`config.mk`:
```
export PLATFORM = asap7
export DESIGN_NAME = scan_test_seq
export DESIGN_NICKNAME = d
export VERILOG_FILES = /design/src/rtl/scan_test_seq.sv
export SDC_FILE = /design/constraint.sdc
export NUM_CORES = 1
export LEC_CHECK = 0
export BUFFER_PORTS_ARGS = -buffer_cell BUFx3_ASAP7_75t_R
export CAP_MARGIN = 20
export CORE_MARGIN = 1
export CORE_UTILIZATION = 42
export CORNER = BC
export CTS_CLUSTER_DIAMETER = 25
export DETAILED_ROUTE_END_ITERATION = 8
export GPL_TIMING_DRIVEN = 0
export HOLD_SLACK_MARGIN = 8.0
export MAX_ROUTING_LAYER = M5
export SETUP_SLACK_MARGIN = 30.0
export SLEW_MARGIN = 0
export SYNTH_ARGS = -nofsm -noshare
export SYNTH_HDL_FRONTEND = slang
export SYNTH_SLANG_ARGS = --single-unit
export TNS_END_PERCENT = 100
```
`constraint.sdc`:
```
# times in ps, capacitances in fF
create_clock -name clk -period 490 [get_ports clk]
set_input_delay 0 -clock clk [delete_from_list [all_inputs] [get_ports clk]]
set_output_delay 0 -clock clk [all_outputs]
set_load 0.5 [all_outputs]
```
`src/rtl/scan_test_seq.sv`:
```
// Scan sequencer for ATPG mode: walks load/capture/unload cycles over the scan chains,
// driving scan_en plus gated shift/capture clock enables from a handshaken bit source.
module scan_test_seq #(
    parameter int CHAIN_LEN = 64,
    parameter int CNT_W     = 8,
    parameter int PAT_W     = 16,
    parameter int SETTLE    = 2
) (
    input  logic             clk,
    input  logic             rst,
    input  logic             test_mode,
    input  logic             start,
    input  logic [PAT_W-1:0] num_pat,
    input  logic [1:0]       cap_cycles,
    input  logic             pat_vld,
    output logic             pat_rdy,
    output logic             scan_en,
    output logic             shift_ce,
    output logic             cap_ce,
    output logic             unload_vld,
    output logic [PAT_W-1:0] pat_idx,
    output logic [CNT_W-1:0] shift_idx,
    output logic             busy,
    output logic             done
);

    typedef enum logic [2:0] {
        S_IDLE,
        S_PRE,
        S_SHIFT,
        S_SE_FALL,
        S_CAPTURE,
        S_SE_RISE,
        S_DONE
    } state_t;

    localparam logic [CNT_W-1:0] SHIFT_LAST  = CNT_W'(CHAIN_LEN - 1);
    localparam logic [3:0]       SETTLE_LAST = 4'(SETTLE - 1);

    state_t           state_q, state_d;
    logic [PAT_W-1:0] num_pat_q, num_pat_d;
    logic [PAT_W-1:0] pat_idx_q, pat_idx_d;
    logic [1:0]       cap_last_q, cap_last_d;
    logic [CNT_W-1:0] shift_idx_q, shift_idx_d;
    logic [3:0]       cnt_q, cnt_d;
    logic             accept;

    assign accept = (state_q == S_SHIFT) && pat_vld;

    always_comb begin
        state_d     = state_q;
        num_pat_d   = num_pat_q;
        cap_last_d  = cap_last_q;
        pat_idx_d   = pat_idx_q;
        shift_idx_d = shift_idx_q;
        cnt_d       = cnt_q;
        case (state_q)
            S_IDLE: begin
                if (start && test_mode) begin
                    num_pat_d   = num_pat;
                    // A capture count of 0 still fires one pulse.
                    cap_last_d  = (cap_cycles == 2'd0) ? 2'd0 : cap_cycles - 2'd1;
                    pat_idx_d   = '0;
                    shift_idx_d = '0;
                    cnt_d       = '0;
                    state_d     = (num_pat != '0) ? S_PRE : S_DONE;
                end
            end
            S_PRE: state_d = S_SHIFT;
            S_SHIFT: begin
                if (accept) begin
                    if (shift_idx_q == SHIFT_LAST) begin
                        shift_idx_d = '0;
                        cnt_d       = '0;
                        state_d     = (pat_idx_q < num_pat_q) ? S_SE_FALL : S_DONE;
                    end else begin
                        shift_idx_d = shift_idx_q + CNT_W'(1);
                    end
                end
            end
            S_SE_FALL: begin
                if (cnt_q == SETTLE_LAST) begin
                    cnt_d   = '0;
                    state_d = S_CAPTURE;
                end else begin
                    cnt_d = cnt_q + 4'd1;
                end
            end
            S_CAPTURE: begin
                if (cnt_q == {2'b00, cap_last_q}) begin
                    cnt_d   = '0;
                    state_d = S_SE_RISE;
                end else begin
                    cnt_d = cnt_q + 4'd1;
                end
            end
            S_SE_RISE: begin
                if (cnt_q == SETTLE_LAST) begin
                    cnt_d     = '0;
                    pat_idx_d = pat_idx_q + PAT_W'(1);
                    state_d   = S_SHIFT;
                end else begin
                    cnt_d = cnt_q + 4'd1;
                end
            end
            S_DONE:  state_d = S_IDLE;
            default: state_d = S_IDLE;
        endcase
        // Leaving test mode wins over any transition; an in-flight shift accept still lands.
        if (!test_mode && state_q != S_IDLE && state_q != S_DONE) begin
            state_d   = S_DONE;
            pat_idx_d = pat_idx_q;
        end
    end

    always_ff @(posedge clk) begin
        if (rst) begin
            state_q     <= S_IDLE;
            pat_idx_q   <= '0;
            shift_idx_q <= '0;
            cnt_q       <= '0;
        end else begin
            state_q     <= state_d;
            pat_idx_q   <= pat_idx_d;
            shift_idx_q <= shift_idx_d;
            cnt_q       <= cnt_d;
        end
    end

    always_ff @(posedge clk) begin
        num_pat_q  <= num_pat_d;
        cap_last_q <= cap_last_d;
    end

    assign pat_rdy    = (state_q == S_SHIFT);
    assign scan_en    = (state_q == S_PRE) || (state_q == S_SHIFT) || (state_q == S_SE_RISE);
    assign cap_ce     = (state_q == S_CAPTURE);
    assign shift_ce   = accept;
    assign unload_vld = accept && (pat_idx_q != '0);
    assign pat_idx    = pat_idx_q;
    assign shift_idx  = shift_idx_q;
    assign busy       = (state_q != S_IDLE);
    assign done       = (state_q == S_DONE);

endmodule
```
==> flow_summary.yaml, run 1 <==
routing:
  vias: 3378
  totalWireLength_um: 915
  ant_nets: 0
  drt_first_pass_iters: 3
  viasPerCell: 6.31
  drc: 0
  wire_per_inst_um: 1.71
  drtIter0Drc: 73
sta:
  setup-tns-final_ps: 0
  finalWorstSetupSlack_ps: 221
  whs_ps: 10.2
  setup_viol: 0
  fin_skew_ps: 5.67
  worst_slew_pin_slew_ps: 49.9
  finalMaxSlewViolations: 0
  max-slew-margin-rel: 0.844
  hold_violations: 0
  rsz0062_at_grt: "false"
  finalCritPeriodShare: 0.548
  period_minus_slack_ps: 269
  fmax_mhz: 3720
clock_tree:
  cts_sinks: 49
  htree_levels: 2
  cts_root_buf: "BUFx2"
  cts_tree: "done"
  cts_made_buffers: 5
  clk_path_buf_depth: 2
  cts.clk_slew.worst_paths_ps: 36
  hold_buffers: 76
  cts_setup_buffers: 0
  cts-resized-gates: 0
  clock_latency_ps: 45
logic_synthesis:
  syn_area_um2: 41.1
  synth-xor-area-share: 0.0858
  yosys.area.top_type: "DFFHQNx1"
  synth_comb_area_leader: "simple AND/OR/NAND/NOR gates"
  synth-async-reset-ratio: 0
  yosysSeqAreaShare: 0.347
  syn-num-nets: 350
  ys_types: 32
  syn_area_per_cell_um2: 0.126
  synth_simple_gate_area_share: 0.285
  ys_warn_count: 1
  synth_top_flop_cell: "DFFHQNx1"
  yosys-top-cells-area: "DFFHQNx1 35%, XNOR2x2 7.8%, AO21x1 4.7%"
  syn_inst: 327
  synth_top_area_share: 0.347
  synth_fa_ha_area_frac: 0
  synth-seq-cells: 49
  synth_compound_area_frac: 0.204
job:
  max-cap-violations: 0
setup_path:
  cp-end-kind: "flip-flop"
  worst_path_largest_cell_delay_ps: 49
  required_ps: 525
  crit_top_cell: "OR5x1"
  startpoint_type: "flip-flop"
  path_max_fanout: 9
  cp_cell_sequence: "BUFx6f -> AND5x2 -> INVx4 -> OA21x2 -> OR5x1 -> OR5x1 -> OAI21x1 -> AND3x2"
  cp.arrival_ps: 304
  critical_path_class: "reg -> reg"
  crit_slowest_cell: "OR5x1"
die:
  num_io_pins: 54
  start_util: 0.431
  row_count: 36
  die_h_um: 11.9
  die_area_um2: 141
  core_area_um2: 95.5
  fp.dieW_um: 11.9
final_layout:
  nNetsFinal: 485
  syn_to_final_growth_pct: 31.6
  seqCellArea_um2: 14.3
  fin_area_um2: 54.1
  fill_cells: 541
  multi_input_area_um2: 23.6
  final_core_util: 0.567
  drive_above_1_share: 0.497
  antenna_cells: 0
grt:
  grt_pass1_wl_um: 1500
  overflow: 0
  grt_usage: 0.107
  grt_max_degree: 17
  grt_pass1_vias: 3282
placement:
  place_ws_ps: 224
  place_congestion: 0.581
  dpl.hpwl_um: 662
  io_buffers: 52
  post_dp_cell_area_um2: 47.8
status:
  outcome: "finished, final reports clean"
pwr:
  cellLeakagePower_nw: 35.3
  power_density_nw_per_um2: 12100
  ir_worst_vdd_uv: 3930
min_path:
  min_path_type: "in -> reg"
## Yosys cell counts, types with 13 or more instances
library cell  instances
DFFHQNx1             49
NAND2x1              13
OR3x1                15
AND3x1               14
AO21x1               22
XNOR2x2              20
NOR2x1               19
BUFx2                15
INVx1                43
OA21x2               13
AND2x2               21
OR4x1                13
## per-layer routing
metal / GRT usage / wire length, um / vias to the layer above
M1: - / - / 1404
M2: 0.192 / 379 / 1779
M3: 0.163 / 436 / 147
M4: 0.0153 / 43 / 48
M5: 0.0314 / 56 / 0
M6: - / 0 / 0
M7: - / 0 / -
## registers in the layout, indices dropped and copies added, names as in the netlist
signal / count
num_pat_q: 16
pat_idx: 16
shift_idx: 8
cnt_q: 4
state_q: 3
cap_last_q: 2
## path summary, 6_finish.rpt
check / cells past startpoint / startpoint / endpoint / slack (ps)
max: 8 / state_q[0] / pat_idx[14] / 221
min: 6 / cap_cycles[0] / cap_last_q[1] / 10
max reg2reg: 8 / state_q[0] / pat_idx[14] / 221
min reg2reg: 2 / num_pat_q[0] / num_pat_q[0] / 47
## cell families (layout without fill, tap and decap cells)
| group | count (synthesis) | count (layout) |
|---|---|---|
| compound gates | 74 | 74 |
| xor+xnor | 22 | 22 |
| buf+inv | 60 | 196 |
| flops | 49 | 49 |
| simple gates | 122 | 122 |
## power by group
group	switching (mW)	total, mW	internal (mW)
combinational	0.138	0.319	0.180
clock	0.0550	0.0870	0.0320
sequential	0.0347	0.248	0.213
total	0.228	0.654	0.426
## cells in the final DEF (no fill, tap or decap), types with 2 or more instances in the layout
master / netlist / final
AO21x1: 22 / 22
XOR2x2: 2 / 2
OR2x2: 5 / 5
OR4x1: 13 / 13
NAND2x1: 13 / 13
OAI21x1: 11 / 11
AO22x1: 5 / 5
AO221x1: 2 / 2
BUFx3: 0 / 52
AND2x2: 21 / 21
AOI22x1: 2 / 2
AOI21x1: 4 / 4
NOR3x1: 3 / 3
BUFx2: 15 / 96
AND3x1: 14 / 14
INVx5: 0 / 2
DFFHQNx1: 49 / 49
AND4x1: 6 / 6
OA22x2: 3 / 3
OR5x1: 6 / 6
AND5x1: 5 / 5
NOR2x1: 19 / 19
OA211x2: 7 / 7
OR3x1: 15 / 15
OA222x2: 3 / 3
XNOR2x2: 20 / 20
INVx1: 43 / 43
OA21x2: 13 / 13
## critical path: cells and delay by family, from the launching register on
| family | cells | cell delay, ps |
|---|---|---|
| flops | 1 | 44 |
| simple gates | 4 | 150 |
| buf+inv | 2 | 29 |
| compound gates | 2 | 33 |
## layout make-up
cell class	count	share of cell area
plain buffers	16	0.0229
clock buffers	6	0.0110
clock inverters	2	0.00377
inverters	44	0.0364
multi-input cells	218	0.437
flip-flops and latches	49	0.264
well taps	72	0.0388
repair buffers	128	0.186
## per-stage QoR
| stage | std cells | total power [mW] |
|---|---|---|
| 3_5_place_dp | 451 | 0.536 |
| 3_3_place_gp | 451 | 0.536 |
| 6_report | 535 | 0.654 |
| 5_1_grt | 535 | 0.675 |
| 4_1_cts | 535 | 0.653 |
| 2_1_floorplan | 327 | 0.490 |
No activity file was read; power rests on OpenSTA's default activity.
==> run 2: changes to the inputs <==
- PLACE_DENSITY: default -> 0.66
- clock period: 490 -> 240 ps (I/O delays scaled with it)
==> run 2 against run 1 <==
Against the previous run:
- combinational power grew to 2.6 times the previous value
- die area stayed put
- sequential share of layout area decreased by 2.1 points
- maximum frequency rose by 16%
- hold slack worse by 0.11 ps
- critical path type unchanged
- largest power group unchanged
- clock power increased by 130%
- clock skew up 0.26 ps
- power is 130% higher
- first-iteration DRC count grew 44%
==> flow_summary.yaml, run 2 (synthesized netlist as in run 1, its figures left out) <==
final_layout:
  nNetsFinal: 523
  syn_to_final_growth_pct: 43.0
  fill_cells: 511
  antenna_cells: 0
  final_cell_mix: "88 x BUFx3, 87 x BUFx2, 47 x DFFHQNx1"
  fin_area_um2: 58.8
  drive_above_1_share: 0.561
  final_common_cell: "BUFx3"
routing:
  wl_m2_um: 385
  m3_wirelength_um: 492
  wl_m4_um: 73
  totalWireLength_um: 990
  topRoutingLayerUsed: "M5"
  drt_first_pass_iters: 4
  ant_nets: 0
  vias: 3598
  drtIter0Drc: 105
  wire_per_inst_um: 1.73
  viasPerCell: 6.28
  drc: 0
pwr:
  ir_worst_vdd_uv: 9260
  pwr-share-comb: 0.533
  power_frac_seq: 0.333
  power_density_nw_per_um2: 26000
  cellLeakagePower_nw: 42.1
  power_switching_uw: 508
  swShare: 0.332
  clockPowerShare: 0.134
  p_int_mw: 1.02
setup_path:
  timing.rr.start: "state_q[2]"
  path_max_fanout: 4
  cp-end-kind: "flip-flop"
  crit_start: "state_q[2]"
  critical_path_class: "reg -> reg"
  timing.rr.end: "pat_idx[11]"
  required_ps: 274
  startpoint_type: "flip-flop"
  cp-endpoint: "pat_idx[11]"
  reg2regPathDepth: 8
  r2r_slack_ps: 8
  cp.arrival_ps: 267
grt:
  grt_pass1_vias: 3457
  grt_max_degree: 16
  overflow: 0
  grt_usage: 0.112
  grt_pass1_wl_um: 1570
status:
  outcome: "finished, final reports clean"
sta:
  finalCritPeriodShare: 0.968
  setup_viol: 0
  worst_slew_pin_slew_ps: 46.9
  rsz0062_at_grt: "true"
  fin_skew_ps: 5.93
  fmax_mhz: 4300
  max-slew-margin-rel: 0.854
  finalMaxSlewViolations: 0
  whs_ps: 10.0
  hold_violations: 0
  period_minus_slack_ps: 232
job:
  max-cap-violations: 0
die:
  fp.dieW_um: 11.9
  row_count: 36
  die_area_um2: 141
  start_util: 0.431
  num_io_pins: 54
  core_area_um2: 95.5
  die_h_um: 11.9
clock_tree:
  cts_sinks: 49
  cts_tree: "done"
  cts.clk_slew.worst_paths_ps: 36
  cts_made_buffers: 5
  cts_root_buf: "BUFx2"
  htree_levels: 2
  clock_latency_ps: 44
  clk_path_buf_depth: 2
placement:
  dpl.hpwl_um: 647
  place_congestion: 0.583
  io_buffers: 52
  post_dp_cell_area_um2: 47.8
min_path:
  min_path_type: "in -> reg"
  holdCritStartpoint: "pat_vld"
-- run 2: metal layers --
layer	GRT usage	up-vias
M1	-	1480
M7	-	-
M3	0.179	190
M6	-	0
M2	0.191	1895
M4	0.0231	33
M5	0.0243	0
-- run 2: layout make-up --
cell class,instances,area [um^2],area share
multi-input combinational,218,23.9,0.407
timing repair buffer,166,13.9,0.237
clock buffer,7,0.919,0.0156
tap,72,2.10,0.0357
clock inverter,1,0.0729,0.00124
sequential,49,14.3,0.243
buffer,16,1.46,0.0248
inverter,44,2.07,0.0352
-- run 2: worst min path at each step --
stage | end | slack, ps | depth (start not counted)
final | shift_idx[1] | 10 | 6
after detailed placement | num_pat_q[9] | 16 | 2
after global routing | shift_idx[0] | 9 | 5
after CTS | shift_idx[1] | 8 | 5
after global placement | num_pat_q[11] | 16 | 2
after floorplan | num_pat_q[15] | 4 | 1
-- run 2: through the flow --
step           power [mW]   util  setup TNS (ps)  cells  setup slack [ps]
2_1_floorplan        1.00      -           -17.5    327             -6.82
3_3_place_gp         1.10  0.501           -73.6    451             -21.5
3_5_place_dp         1.10  0.501           -79.2    451             -22.3
4_1_cts              1.46  0.598               0    560              6.16
5_1_grt              1.57  0.616               0    573              3.61
6_report             1.53  0.616               0    573              7.65
-- run 2: power by group through the flow --
stage | sequential, mW | combinational [mW] | clock [mW]
after floorplan | 0.510 | 0.493 | 0
after global placement | 0.521 | 0.575 | 0
after detailed placement | 0.522 | 0.575 | 0
after CTS | 0.509 | 0.743 | 0.205
after global routing | 0.515 | 0.842 | 0.216
final | 0.509 | 0.815 | 0.204
-- run 2: worst max-delay path: stages (launching register included) --
cell      delay, ps
DFFHQNx1         49
BUFx6f           18
OR4x1            23
OA21x2           20
OR5x2            43
BUFx3            18
OR3x1            24
NAND2x1           9
AND3x1           18
-- run 2: timing repair --
| item | CTS | global route |
|---|---|---|
| hold buffers | 74 | 0 |
| pin swaps | 11 | 15 |
| setup buffers | 27 | 13 |
| resized for setup | 18 | 19 |
| hold endpoints to repair | 31 | 0 |
| gates cloned | 0 | 0 |
| setup endpoints to repair | 18 | 27 |
==> run 3: changes to the inputs <==
- CORE_UTILIZATION: 42 -> 35
- PLACE_DENSITY: 0.66 -> default
==> run 3 against run 2 <==
Against the previous run:
- sequential power barely moved
- critical path depth did not move
- maximum frequency fell by 2.2%
- highest routed layer unchanged
- register-to-register slack got worse by 5 ps
- largest cell class unchanged
- final area fell by 1.1%
- first-iteration DRC count fell by 48%
- setup slack got worse by 5.1 ps
- clock power fell by 3%
- sequential share of layout area rose by 0.29 points
==> flow_summary.yaml, run 3 (synthesized netlist as in run 1, its figures left out) <==
placement:
  dpl.hpwl_um: 683
  place_ws_ps: -23.5
  io_buffers: 52
  post_dp_cell_area_um2: 48.0
  place_congestion: 0.569
setup_path:
  required_ps: 277
  cp-end-kind: "flip-flop"
  startpoint_type: "flip-flop"
  path_max_fanout: 5
  cp.arrival_ps: 274
  critical_path_class: "reg -> reg"
final_layout:
  drive_above_1_share: 0.549
  fill_cells: 625
  syn_to_final_growth_pct: 41.4
  seqCellArea_um2: 14.3
  fin_area_um2: 58.2
  antenna_cells: 0
  final_common_cell: "BUFx3"
  multi_input_area_um2: 23.8
  final_core_util: 0.511
  final_cell_mix: "84 x BUFx3, 82 x BUFx2, 46 x DFFHQNx1"
  nNetsFinal: 516
routing:
  topRoutingLayerUsed: "M5"
  wire_per_inst_um: 1.69
  wl_m2_um: 421
  drtIter0Drc: 55
  viasPerCell: 6.16
  drc: 0
  totalWireLength_um: 964
  wl_m4_um: 52
  drt_first_pass_iters: 3
  ant_nets: 0
  vias: 3524
  m3_wirelength_um: 463
pwr:
  p_total_mw: 1.46
  cellLeakagePower_nw: 40.5
  power_density_nw_per_um2: 25100
  ir_worst_vdd_uv: 11600
clock_tree:
  clk_path_buf_depth: 2
  cts.clk_slew.worst_paths_ps: 23
  cts_root_buf: "BUFx4"
  clock_latency_ps: 45
  cts_tree: "done"
  cts_sinks: 49
  htree_levels: 2
  cts_made_buffers: 5
sta:
  finalCritPeriodShare: 0.989
  whs_ps: 10.2
  max-slew-margin-rel: 0.854
  period_minus_slack_ps: 237
  finalMaxSlewViolations: 0
  setup_viol: 0
  fin_skew_ps: 2.85
  hold_violations: 0
  finalWorstSetupSlack_ps: 2.52
  worst_slew_pin_slew_ps: 46.8
  fmax_mhz: 4210
  rsz0062_at_grt: "true"
status:
  outcome: "finished, final reports clean"
die:
  row_count: 39
  start_util: 0.362
  die_area_um2: 165
  num_io_pins: 54
  die_h_um: 12.8
  fp.dieW_um: 12.8
  core_area_um2: 114
job:
  max-cap-violations: 0
grt:
  grt_pass1_vias: 3468
  grt_usage: 0.0936
  overflow: 0
  grt_pass1_wl_um: 1560
  grt_max_degree: 17
min_path:
  min_path_type: "in -> reg"
## run 3: changes by cell type in the layout (fill, tap and decap cells not counted), moves of 4 or more
cell / change
BUFx3: -4
BUFx6f: -4
BUFx2: -5
BUFx4: +5
## run 3: stage by stage
| stage | instances | TNS (ps) |
|---|---|---|
| 2_1_floorplan | 327 | -17.5 |
| 3_3_place_gp | 457 | -83.4 |
| 3_5_place_dp | 457 | -84.1 |
| 4_1_cts | 558 | 0 |
| 5_1_grt | 572 | -4.28 |
| 6_report | 572 | 0 |
## run 3: final timing paths
check / start / to / slack [ps] / depth (start not counted)
worst max-delay path: state_q[2] / pat_idx[14] / 3 / 8
worst min-delay path: cap_cycles[0] / cap_last_q[1] / 10 / 6
worst max register to register: state_q[2] / pat_idx[14] / 3 / 8
worst min register to register: num_pat_q[0] / num_pat_q[0] / 47 / 2
## run 3: layout make-up
cell class | instances | share of cell area
clock inverter | 2 | 0.00677
multi-input combinational | 218 | 0.409
tap | 78 | 0.0391
buffer | 16 | 0.0258
sequential | 49 | 0.246
clock buffer | 6 | 0.0128
timing repair buffer | 159 | 0.225
inverter | 44 | 0.0353
## run 3: metal layers
metal	GRT usage	vias up
M1	-	1466
M2	0.171	1890
M3	0.146	136
M4	0.0145	32
M5	0.0175	0
M6	-	0
M7	-	-
## run 3: worst max-delay path: stages, from the launching register on
cell and delay, ps:
DFFHQNx1 46, BUFx3 17, AND5x2 26, INVx4 6
OA21x2 17, OR5x2 46, OR5x1 37, OAI21x1 11
AND3x2 21
## run 3: where the power goes
part	switching (mW)	leakage [nW]	internal (mW)
sequential	0.0725	8.05	0.436
combinational	0.309	31.7	0.444
clock	0.113	0.752	0.0851
## run 3: repair_timing
item                       4_1_cts  5_1_grt
hold endpoints to repair        31        0
setup buffers                   17       13
pin swaps                        9       14
setup endpoints to repair       16       22
gates cloned                     0        1
hold buffers                    76        0
gates resized for setup         11       20
